**config.mk**
```make
export PLATFORM = asap7
export DESIGN_NAME = mem_dbus_sequencer
export DESIGN_NICKNAME = d
export VERILOG_FILES = /design/src/rtl/mem_dbus_sequencer.sv
export SDC_FILE = /design/constraint.sdc
export NUM_CORES = 1
export LEC_CHECK = 0
export CAP_MARGIN = 20
export CORE_MARGIN = 1
export CORE_UTILIZATION = 63
export CORNER = BC
export CTS_BUF_LIST = BUFx4_ASAP7_75t_R
export DETAILED_ROUTE_END_ITERATION = 6
export DONT_BUFFER_PORTS = 1
export PLACE_DENSITY = 0.93
export SKIP_CTS_REPAIR_TIMING = 1
export SLEW_MARGIN = 20
export SYNTH_ARGS = -nofsm -noshare
export SYNTH_HDL_FRONTEND = slang
export SYNTH_SLANG_ARGS = --single-unit
```
**constraint.sdc**
```tcl
# times in ps, capacitances in fF
create_clock -name clk -period 250 [get_ports clk]
set_input_delay 37.5 -clock clk [delete_from_list [all_inputs] [get_ports clk]]
set_output_delay 37.5 -clock clk [all_outputs]
set_load 2 [all_outputs]
```
**src/rtl/mem_dbus_sequencer.sv**
```systemverilog
// Shares one data-bus port between the two memory issue slots: slot 1 first, then slot 2,
// with kill/flush handling and load-result holding until the write stage takes the pair.
module mem_dbus_sequencer (
  input  logic        clk,
  input  logic        reset,
  input  logic        req1_valid,
  input  logic [31:0] req1_addr,
  input  logic [2:0]  req1_size,
  input  logic [3:0]  req1_strobe,
  input  logic [31:0] req1_wdata,
  input  logic        req2_valid,
  input  logic [31:0] req2_addr,
  input  logic [2:0]  req2_size,
  input  logic [3:0]  req2_strobe,
  input  logic [31:0] req2_wdata,
  input  logic        kill2,
  input  logic        flush,
  input  logic        advance,
  output logic        dbus_valid,
  output logic [31:0] dbus_addr,
  output logic [2:0]  dbus_size,
  output logic [3:0]  dbus_strobe,
  output logic [31:0] dbus_wdata,
  input  logic        dbus_addr_ok,
  input  logic        dbus_data_ok,
  input  logic [31:0] dbus_rdata,
  output logic [31:0] rdata1,
  output logic [31:0] rdata2,
  output logic        done,
  output logic        busy
);

  typedef enum logic [2:0] {IDLE, ISSUE1, WAIT1, ISSUE2, WAIT2, DONE, DRAIN} state_t;

  state_t      state_reg, state_next;
  logic [31:0] rdata1_reg, rdata1_next;
  logic [31:0] rdata2_reg, rdata2_next;
  logic        go2, load1, load2;

  assign go2   = req2_valid & ~kill2;
  assign load1 = (req1_strobe == 4'b0000);
  assign load2 = (req2_strobe == 4'b0000);

  always_ff @(posedge clk or posedge reset) begin
    if (reset) begin
      state_reg  <= IDLE;
      rdata1_reg <= 32'h0;
      rdata2_reg <= 32'h0;
    end else begin
      state_reg  <= state_next;
      rdata1_reg <= rdata1_next;
      rdata2_reg <= rdata2_next;
    end
  end

  always_comb begin
    state_next  = state_reg;
    rdata1_next = rdata1_reg;
    rdata2_next = rdata2_reg;
    dbus_valid  = 1'b0;
    dbus_addr   = 32'h0;
    dbus_size   = 3'h0;
    dbus_strobe = 4'h0;
    dbus_wdata  = 32'h0;
    done        = 1'b0;

    case (state_reg)
      IDLE: begin
        done = ~req1_valid & ~go2;
        if (!flush) begin
          if (req1_valid)
            state_next = ISSUE1;
          else if (go2)
            state_next = ISSUE2;
        end
      end

      ISSUE1: begin
        dbus_valid  = 1'b1;
        dbus_addr   = req1_addr;
        dbus_size   = req1_size;
        dbus_strobe = req1_strobe;
        dbus_wdata  = req1_wdata;
        if (flush) begin
          state_next = (dbus_addr_ok && !dbus_data_ok) ? DRAIN : IDLE;
        end else if (dbus_addr_ok && dbus_data_ok) begin
          if (load1)
            rdata1_next = dbus_rdata;
          state_next = go2 ? ISSUE2 : DONE;
        end else if (dbus_addr_ok) begin
          state_next = WAIT1;
        end
      end

      WAIT1: begin
        if (dbus_data_ok) begin
          if (!flush && load1)
            rdata1_next = dbus_rdata;
          state_next = flush ? IDLE : (go2 ? ISSUE2 : DONE);
        end else if (flush) begin
          state_next = DRAIN;
        end
      end

      ISSUE2: begin
        // A late kill before acceptance drops the request without touching the bus.
        if (kill2) begin
          state_next = flush ? IDLE : DONE;
        end else begin
          dbus_valid  = 1'b1;
          dbus_addr   = req2_addr;
          dbus_size   = req2_size;
          dbus_strobe = req2_strobe;
          dbus_wdata  = req2_wdata;
          if (flush) begin
            state_next = (dbus_addr_ok && !dbus_data_ok) ? DRAIN : IDLE;
          end else if (dbus_addr_ok && dbus_data_ok) begin
            if (load2)
              rdata2_next = dbus_rdata;
            state_next = DONE;
          end else if (dbus_addr_ok) begin
            state_next = WAIT2;
          end
        end
      end

      WAIT2: begin
        if (dbus_data_ok) begin
          if (!flush && load2)
            rdata2_next = dbus_rdata;
          state_next = flush ? IDLE : DONE;
        end else if (flush) begin
          state_next = DRAIN;
        end
      end

      DONE: begin
        done = 1'b1;
        if (flush || advance)
          state_next = IDLE;
      end

      DRAIN: begin
        if (dbus_data_ok)
          state_next = IDLE;
      end

      default: state_next = IDLE;
    endcase
  end

  assign busy   = ~done;
  assign rdata1 = rdata1_reg;
  assign rdata2 = rdata2_reg;

endmodule

```
[Word level (Yosys, flattened, before mapping)]
Index checks and enable logic that the tools add are counted.
Storage, ports and cells
  register bits after elaboration: 67
  input bits: 183
  output and inout port bits: 138
  logic and storage cells: 91
Cells by class
  equal/unequal tests: 23
  mux-type cells: 44
  bitwise gates (word level): 6
  reductions and logical operators: 15
Operators by type and width (number)
  $mux 32: 13
  $pmux 32 s2: 4
  $mux 3: 20
  $ne 2x2->1 const B: 14
  $pmux 3 s7: 1
  $reduce_and 6->1: 2
  $eq 3x3->1 const B: 3
  $logic_not 4->1: 2
  $pmux 4 s2: 1
  $reduce_and 7->1: 1
  $eq 3x2->1 const B: 2
  $pmux 3 s2: 1
  $ne 5x5->1 const B: 1
  $logic_and 1x1->1: 4
  $mux 4: 1
  $ne 4x4->1 const B: 1
  $not 1->1: 4
  $pmux 1 s2: 2
  $reduce_bool 2->1: 2
  $eq 3x1->1 const B: 1
  $logic_not 3->1: 1
  $ne 3x3->1 const B: 1
  $and 1x1->1: 2
  $logic_not 1->1: 2
  other kinds (2): 2

[Longest topological paths before layout]
Gate-level depths: netlist of the first run.
  depth after elaboration: 6
  mapped depth: 8
  mapped depth without buffers: 5

[Least setup slack after synthesis of the first run]
Ideal clock, no wire load.
  path type: register to output
  start point: register state_reg[0]
  end point: output dbus_wdata[10]
  arrival time: 163.4 ps
  required time: 212.5 ps
  path slack: 49.1 ps
  stages on the path, launching flop included: 7
  buffers on the path: 3
  path through: DFFASRHQNx1 > BUFx6f > INVx2 > AND3x1 > BUFx2 > BUFx2 > AO32x1
On the way
  longest elaborated chain between the ends: 2
RTL lines
  start: declaration: RTL line 35  | state_t state_reg, state_next;
  start signal: assignment: RTL line 50  | state_reg <= state_next;
  $eq 3x2->1 or $eq 3x1->1 (tied branches): RTL line 67  | case (state_reg)
  $pmux 32 s2 *: RTL line 67
  end: declaration: RTL line 23  | output logic [31:0] dbus_wdata,
Mark *: on every way between the ends. The rest lies on a longest branch, timed or not.

[Worst setup path after layout of the first run]
  start point: register state_reg[1]
  end point: output dbus_addr[9]
On the way
  longest elaborated chain between the ends: 2
RTL lines
  $eq 3x2->1 or $eq 3x1->1 (tied branches): RTL line 67
  $pmux 32 s2 *: RTL line 67
  end: declaration: RTL line 20  | output logic [31:0] dbus_addr,
Marked as above.

==> impl_metrics.tcl, run 1 <==
set metrics [dict create \
    drtIter0Drc 173 \
    synth.cell_area_sq_um 60.0 \
    rsz0062_at_grt "yes" \
    io_pins 321 \
    dieArea_sq_um 138 \
    hold_start "flush" \
    worst_slew_pin_slew_ps 105 \
    period_minus_slack_ps 263 \
    final_max_slew_viol_count 0 \
    grt.overflow.total 0 \
    tns_ps -276 \
    dp_cells 543 \
    reg2reg_depth 8 \
    violations "negative setup slack" \
    run_status "finished with violations" \
    cp.arrival_ps 225 \
    cts-buffers-inserted 9 \
    routedLengthm2_um 427 \
    htreeDepth 3 \
    final_nets 707 \
    maxSlewHeadroom 0.673 \
    drive_above_1_share 0.302 \
    tritoncts "built" \
    cap_violations 0 \
    wl_m4_um 479 \
    die_y_um 11.8 \
    clockBufferDepth 2 \
    max_freq_ghz 3.81 \
    critPathCaptureType "output pin" \
    cts.sink_count 67 \
    numPortBuffers 0 \
    clk_pin_slew_ps 18 \
    grt_pass1_wl_um 2710 \
    path_class "reg -> out" \
    critPathLaunchType "flip-flop" \
    hold_violations 0 \
    stdcell_count 599 \
    holdPathEnd "state_reg[2]" \
    die_w_um 11.8 \
    pre_cts_slack_ps 36.4 \
    ys_seq_area_frac 0.423 \
    wl_um 2080 \
    wl_m3_um 840 \
    syn_avg_cell_area_sq_um 0.138 \
    grt_start_max_net_pins 75 \
    drt_first_pass_iters 4 \
    critical_path_required_ps 213 \
    final_area_sq_um 66.8 \
    rrSetupSlack_ps 22 \
    setup_violations 42 \
    insertion_delay_ps 46 \
    place_area_sq_um 61.7 \
    design.core.area_sq_um 91.9 \
    crit_path_max_fanout 72 \
    synth_cell_types 32 \
    groute.usage.overall 0.167 \
    peakVddDrop_mv 10.7 \
    diodes 0 \
    yosys_warnings 1 \
    final.period_utilization 1.05 \
    hold_depth 2 \
    routedWlPerCell_um 3.47 \
    worst_clock_skew_ps 2.25 \
    min_path_type "in -> reg" \
    powerDensity_mw_per_mm2 28600 \
    synthCells 436 \
    dp_hpwl_um 1660 \
    ant_nets 0 \
    synth-seq-cells 67 \
    clockRootBuffer "BUFx4" \
    avgViaCountPerCell 8.71 \
    routabilityCongestion 0.756 \
    grt_pass1_vias 4470 \
    std_cell_rows 35 \
    vias 5219 \
    areaGrowthSynthToFinish_pct 11.3 \
    fin_ws_ps -12.7 \
    post-route-drc-count 0 \
    initial_utilization 0.653 \
    leakagePower_nw 36.7 \
    worst_r2r_endpoint "rdata2[0]" \
    r2r_start "state_reg[1]" \
]
## cells in the mapped netlist
library cell,count,area share
MAJx2,1,0.0022
OR3x1,4,0.0058
AO32x1,73,0.14
NOR2x1,1,0.0015
AND2x2,1,0.0015
DFFASRHQNx1,67,0.42
AND3x1,3,0.0044
OR4x1,3,0.0051
OAI22x1,1,0.0024
AO221x1,1,0.0024
XNOR2x2,1,0.0027
BUFx12f,6,0.026
OR5x1,2,0.0039
NAND2x1,68,0.099
AO21x1,6,0.0088
OAI21x1,5,0.0097
AO211x2,1,0.0039
OA21x2,66,0.11
AO21x2,1,0.0017
NAND3x1,1,0.0027
OR2x2,3,0.0044
OA31x2,1,0.0036
TIEHIx1,1,0.00073
BUFx3,6,0.0088
AO31x2,2,0.0078
BUFx6f,6,0.015
INVx1,70,0.051
NAND2x2,1,0.0024
INVx2,3,0.0029
AO22x1,3,0.0066
AND4x1,3,0.0051
BUFx2,25,0.030
## worst max-delay path by stage
stage	cells past startpoint	to	slack, ps	startpoint
2_1_floorplan	6	dbus_wdata[10]	49	state_reg[0]
3_3_place_gp	7	rdata2[1]	40	state_reg[1]
3_5_place_dp	7	rdata2[29]	36	state_reg[1]
4_1_cts	4	dbus_wdata[27]	-11	state_reg[1]
5_1_grt	4	dbus_addr[7]	-2	state_reg[1]
6_report	4	dbus_addr[9]	-13	state_reg[1]
## critical path: stages (launching register included)
cell and delay [ps]:
DFFASRHQNx1 56, INVx2 9, AND3x1 15, BUFx10 19
AO32x1 46
## kinds of logic (layout without fill, tap and decap cells)
group           Yosys count  count (layout)  share of synthesized area
compound gates          160             160                      0.301
xor+xnor                  1               1                    0.00267
simple gates             90              90                      0.136
buf+inv                 116             143                      0.134
other cells               1              67                   0.000729
flops                    67              67                      0.423
fa+ha+maj                 1               1                    0.00219
## layer usage
metal  vias to the layer above  global-route usage  part of all wire
M1                        1646                   -                 -
M2                        2493               0.253              0.21
M3                         810               0.288              0.40
M4                         244               0.160              0.23
M5                          20               0.125              0.14
M6                           6              0.0244             0.017
M7                           -             0.00337            0.0019
## stage by stage
stage | hold slack, ps | util | power, mW
after floorplan | 42.4 | - | 1.48
after global placement | 42.5 | 0.672 | 1.54
after detailed placement | 42.6 | 0.672 | 1.56
after CTS | -8.88 | 0.691 | 1.82
after global routing | 1.29 | 0.727 | 1.95
final | 2.37 | 0.727 | 1.91
## final cells by class
| class | count | area [sq um] |
|---|---|---|
| multi-input combinational | 252 | 26.6 |
| sequential | 67 | 25.4 |
| fill | 409 | 25.1 |
| timing repair buffer | 54 | 4.77 |
| inverter | 73 | 3.25 |
| tie | 67 | 2.93 |
| tap | 70 | 2.04 |
| clock buffer | 9 | 0.919 |
| clock inverter | 7 | 0.846 |
## power breakdown
part           leakage [nW]  internal, mW  total [mW]  switching, mW
Combinational          26.9         0.416       0.987          0.570
Clock                  1.16         0.105       0.275          0.170
Sequential             8.59         0.554       0.647         0.0929
Total                  36.7          1.08        1.91          0.833
## placed cells by master (no fill, tap or decap), drive strengths merged, types with 3 or more instances in the layout
| cell type | n |
|---|---|
| AND3 | 3 |
| OAI21 | 5 |
| BUF | 63 |
| INV | 79 |
| AO22 | 3 |
| DFFASRHQN | 67 |
| OR3 | 4 |
| AND4 | 3 |
| TIEHI | 67 |
| AO21 | 7 |
| OR4 | 3 |
| AO32 | 73 |
| OA21 | 66 |
| OR2 | 3 |
| NAND2 | 69 |
(Power assumes the default switching activity.)
==> inputs of run 2 (changes only) <==
--- a/config.mk
+++ b/config.mk
@@ -7,12 +7,12 @@
 export LEC_CHECK = 0
 export CAP_MARGIN = 20
 export CORE_MARGIN = 1
-export CORE_UTILIZATION = 63
+export CORE_UTILIZATION = 59
 export CORNER = BC
 export CTS_BUF_LIST = BUFx4_ASAP7_75t_R
 export DETAILED_ROUTE_END_ITERATION = 6
 export DONT_BUFFER_PORTS = 1
-export PLACE_DENSITY = 0.93
+export PLACE_DENSITY = 0.92
 export SKIP_CTS_REPAIR_TIMING = 1
 export SLEW_MARGIN = 20
 export SYNTH_ARGS = -nofsm -noshare
==> constraint.sdc (replaced) <==
# times in ps, capacitances in fF
create_clock -name clk -period 214 [get_ports clk]
set_input_delay 32.1 -clock clk [delete_from_list [all_inputs] [get_ports clk]]
set_output_delay 32.1 -clock clk [all_outputs]
set_load 2 [all_outputs]
==> run 2 against run 1 <==
- the run still ends with negative setup slack unresolved
- sequential power is 16% higher
- sequential share of layout area down 2.1 points
- count of clock-buffer cells in the layout rose by 1
- critical path depth unchanged
- register-to-register slack worse by 24 ps
- utilization decreased by 2.3 points
- final area increased by 5.9%
- critical path type unchanged
- largest cell class unchanged
==> impl_metrics.tcl, run 2 (same netlist as run 1, synthesis figures left out) <==
set metrics [dict create \
    drive_above_1_share 0.362 \
    period_minus_slack_ps 230 \
    powerDensity_mw_per_mm2 32000 \
    std_cell_rows 37 \
    initial_utilization 0.598 \
    dp_hpwl_um 1630 \
    final.period_utilization 1.08 \
    critPathCaptureType "output pin" \
    post-route-drc-count 0 \
    pre_cts_slack_ps 9.45 \
    seqCellArea_sq_um 25.4 \
    cts-buffers-inserted 9 \
    routabilityCongestion 0.765 \
    finalPower_mw 2.26 \
    rsz0062_at_grt "yes" \
    multi_input_area_sq_um 26.8 \
    dieArea_sq_um 146 \
    grt_pass1_vias 4455 \
    leakagePower_nw 40.3 \
    final_area_sq_um 70.7 \
    wl_um 2130 \
    setup_violations 77 \
    hold_violations 0 \
    critical_path_required_ps 182 \
    max_freq_ghz 4.34 \
    insertion_delay_ps 46 \
    peakVddDrop_mv 11.1 \
    worst_clock_skew_ps 2.46 \
    run_status "finished with violations" \
    reg2reg_depth 8 \
    path_class "reg -> out" \
    final_cell_mix "69 x INVx1, 68 x BUFx2, 67 x NAND2x1, 67 x DFFASRHQNx1, 67 x TIEHIx1" \
    critical-path-top-delay-family "flip-flops" \
    fillers 426 \
    fin_ws_ps -16.5 \
    drt_first_pass_iters 5 \
    diodes 0 \
    worst_slew_pin_slew_ps 82.3 \
    die_w_um 12.1 \
    layout_commonest_cell "INVx1" \
    crit_cells 4 \
    groute.usage.overall 0.154 \
    crit_slowest_cell "DFFASRHQNx1" \
    final_max_slew_viol_count 0 \
    maxSlewHeadroom 0.743 \
    drtIter0Drc 187 \
    clockRootBuffer "BUFx4" \
    cts.sink_count 67 \
    crit_path_max_fanout 37 \
    tritoncts "built" \
    htreeDepth 3 \
    violations "negative setup slack" \
    grt.overflow.total 0 \
    grt_pass1_wl_um 2710 \
    avgViaCountPerCell 8.25 \
    numPortBuffers 0 \
    clk_pin_slew_ps 16 \
    cp_slowest_stage_delay_ps 46 \
    cap_violations 0 \
    min_path_type "in -> async" \
    grt_start_max_net_pins 75 \
    crit_chain "BUFx6f > AND3x1 > BUFx10 > AO32x2" \
    cp.arrival_ps 198 \
    vias 5348 \
    clockBufferDepth 2 \
    final_nets 753 \
    ant_nets 0 \
    place_area_sq_um 62.6 \
    die_y_um 12.1 \
    routedWlPerCell_um 3.28 \
    critPathLaunchType "flip-flop" \
    path_buf_inv 2 \
    areaGrowthSynthToFinish_pct 17.8 \
    io_pins 321 \
    design.core.area_sq_um 100 \
]
[run 2: changes by cell type in the layout (fill, tap and decap cells not counted), sizes merged]
| cell | before | now |
|---|---|---|
| INV | 79 | 78 |
| CKINVDC | 1 | 0 |
| BUF | 63 | 110 |
[run 2: power by group]
group	internal, mW	total [mW]	switching (mW)
Sequential	0.648	0.753	0.105
Clock	0.123	0.294	0.171
Combinational	0.542	1.21	0.672
[run 2: final timing paths]
check | start | endpoint | slack (ps)
worst min-delay path | reset | rdata2[28] | 4
worst max register to register | state_reg[2] | rdata2[3] | -2
min in group clk | advance | state_reg[2] | 11
max in group asynchronous | reset | rdata1[1] | 161
worst max-delay path | state_reg[2] | dbus_wdata[20] | -16
worst min register to register | rdata2[23] | rdata2[23] | 48
[run 2: final cells by class]
type | instances | area share
tie | 67 | 0.0415
clock buffer | 10 | 0.0144
multi-input combinational | 252 | 0.379
timing repair buffer | 100 | 0.124
sequential | 67 | 0.359
tap | 74 | 0.0305
clock inverter | 5 | 0.00516
inverter | 73 | 0.0460
[run 2: stage by stage]
| step | hold slack (ps) | utilization | std cells | setup TNS, ps |
|---|---|---|---|---|
| 2_1_floorplan | 37.0 | - | 502 | 0 |
| 3_3_place_gp | 34.3 | 0.624 | 553 | 0 |
| 3_5_place_dp | 33.5 | 0.624 | 553 | 0 |
| 4_1_cts | -14.7 | 0.638 | 568 | -2277 |
| 5_1_grt | 2.63 | 0.704 | 648 | -1261 |
| 6_report | 3.74 | 0.704 | 648 | -891 |
[run 2: worst register-to-register path, delay by kind of cell, from the launching register on]
kind	cells	stage delay, ps
simple gates	2	36
flops	1	47
buf+inv	4	77
compound gates	2	43
[run 2: metal layers]
layer | global-route usage | vias up | routed length (um)
M7 | 0.00273 | - | 5
M6 | 0.00939 | 6 | 23
M5 | 0.106 | 22 | 246
M4 | 0.141 | 230 | 394
M3 | 0.266 | 716 | 918
M2 | 0.257 | 2637 | 537
M1 | - | 1737 | -
==> inputs of run 3 (changes only) <==
==> constraint.sdc (replaced) <==
# times in ps, capacitances in fF
create_clock -name clk -period 214 [get_ports clk]
set_input_delay 10.7 -clock clk [delete_from_list [all_inputs] [get_ports clk]]
set_output_delay 10.7 -clock clk [all_outputs]
set_load 2 [all_outputs]
==> run 3 against run 2 <==
- the flow still finishes with violations (negative setup slack)
- combinational power rose by 7%
- final area up 5.5%
- critical path depth grew 5
- count of clock-buffer cells in the layout unchanged
- routed wire length grew 7.9%
- global-route usage barely moved
- via count increased by 8.3%
- sequential cell count stayed put
- clock skew is 0.73 ps lower
- power up 3.7%
- critical endpoint is now rdata2[25]
- sequential power is 0.7% higher
- utilization rose by 3.9 points
==> impl_metrics.tcl, run 3 (same netlist as run 1, synthesis figures left out) <==
set metrics [dict create \
    clk_pin_slew_ps 17 \
    routedWlPerCell_um 3.31 \
    sw_frac_of_total 0.423 \
    clockBufferDepth 2 \
    max_freq_ghz 4.54 \
    final_nets 797 \
    top_layer "M7" \
    clockRootBuffer "BUFx4" \
    path_class "reg -> reg" \
    powerDensity_mw_per_mm2 31400 \
    wl_m4_um 437 \
    insertion_delay_ps 45 \
    ant_nets 0 \
    final_max_slew_viol_count 0 \
    initial_utilization 0.598 \
    leakagePower_nw 43.2 \
    rrSetupSlack_ps -6 \
    reg2reg_depth 9 \
    drtIter0Drc 186 \
    grt_start_max_net_pins 73 \
    crit_path_max_fanout 20 \
    numPortBuffers 0 \
    layout_commonest_cell "BUFx2" \
    setup_violations 52 \
    cts.sink_count 67 \
    post-route-drc-count 0 \
    htreeDepth 3 \
    die_y_um 12.1 \
    r2r_start "state_reg[1]" \
    routedLengthm2_um 576 \
    rsz0062_at_grt "yes" \
    grt.overflow.total 0 \
    dp_hpwl_um 1630 \
    place_area_sq_um 61.8 \
    pre_cts_slack_ps -5.53 \
    peakVddDrop_mv 11.6 \
    critPathCaptureType "flip-flop" \
    tritoncts "built" \
    routabilityCongestion 0.758 \
    std_cell_rows 37 \
    vias 5794 \
    critPathLaunchType "flip-flop" \
    fillers 353 \
    worst_clock_skew_ps 1.73 \
    diodes 0 \
    worst_r2r_endpoint "rdata2[25]" \
    grt_pass1_wl_um 2720 \
    final.period_utilization 1.03 \
    pwr-share-comb 0.550 \
    p_int_mw 1.35 \
    p_clk_frac 0.127 \
    critical_path_required_ps 247 \
    cts-buffers-inserted 9 \
    die_w_um 12.1 \
    grt_pass1_vias 4485 \
    wl_m3_um 1020 \
    power.switching_uw 991 \
    period_minus_slack_ps 220 \
    final_cell_mix "113 x BUFx2, 69 x INVx1, 67 x AO32x1, 67 x DFFASRHQNx1, 67 x TIEHIx1" \
    min_path_type "in -> reg" \
    run_status "finished with violations" \
    hold_start "dbus_rdata[3]" \
    avgViaCountPerCell 8.36 \
    groute.usage.overall 0.154 \
    design.core.area_sq_um 100 \
    hold_violations 0 \
    cap_violations 0 \
    final_area_sq_um 74.6 \
    crit_start "state_reg[1]" \
    holdWs_ps 2.13 \
    hold_depth 4 \
    worst_slew_pin_slew_ps 126 \
    finalPower_mw 2.34 \
    wl_um 2290 \
    cp.arrival_ps 253 \
    io_pins 321 \
    violations "negative setup slack" \
    p_seq_frac 0.323 \
    holdPathEnd "rdata2[3]" \
    drive_above_1_share 0.414 \
    drt_first_pass_iters 5 \
    areaGrowthSynthToFinish_pct 24.3 \
    dieArea_sq_um 146 \
    fin_ws_ps -6.02 \
    maxSlewHeadroom 0.607 \
]
## run 3: cell count changes in the layout (fill, tap and decap cells not counted), moves of 2 or more
cell	previous run	this run
NAND2x1	67	65
BUFx2	68	113
NAND2x2	2	4
BUFx6f	13	6
BUFx10	2	0
BUFx12f	0	5
## run 3: worst max path at each step
stage / to / depth (start not counted)
finish: rdata2[25] / 9
global route: rdata2[22] / 9
CTS: dbus_wdata[22] / 4
detailed placement: rdata1[17] / 6
global placement: rdata1[12] / 6
floorplan: rdata2[10] / 7
## run 3: routing by layer
metal  vias up  GRT usage
M1        1825          -
M2        2852      0.259
M3         863      0.259
M4         240      0.136
M5          12      0.122
M6           2    0.00256
M7           -    0.00430
## run 3: worst max-delay path, cell delays in order (launching register included)
cell	delay, ps
DFFASRHQNx1	41
BUFx3	20
BUFx3	16
BUFx3	14
NAND2x1	10
OR3x1	21
AO21x2	25
BUFx6f	23
NAND2x1	13
OA21x2	18
## run 3: power by group through the flow
| stage | logic, mW | clock network [mW] | registers [mW] |
|---|---|---|---|
| after floorplan | 0.975 | 0 | 0.751 |
| after global placement | 1.01 | 0 | 0.774 |
| after detailed placement | 1.03 | 0 | 0.778 |
| after CTS | 1.03 | 0.292 | 0.766 |
| after global routing | 1.32 | 0.311 | 0.761 |
| final | 1.29 | 0.297 | 0.758 |
## run 3: through the flow
step / TNS (ps) / instances / utilization
after global routing: -222 / 693 / 0.743
final: -107 / 693 / 0.743
after floorplan: 0 / 502 / -
after global placement: 0 / 547 / 0.616
after CTS: -3179 / 563 / 0.630
after detailed placement: -55.9 / 547 / 0.616
## run 3: layout make-up
type	instances	area, sq um	share of cell area
multi-input cells	252	27.2	0.364
flip-flops and latches	67	25.4	0.341
repair buffers	144	12.2	0.164
inverters	73	3.28	0.0440
tie cells	67	2.93	0.0393
well taps	74	2.16	0.0289
clock buffers	10	1.02	0.0137
clock inverters	6	0.408	0.00547
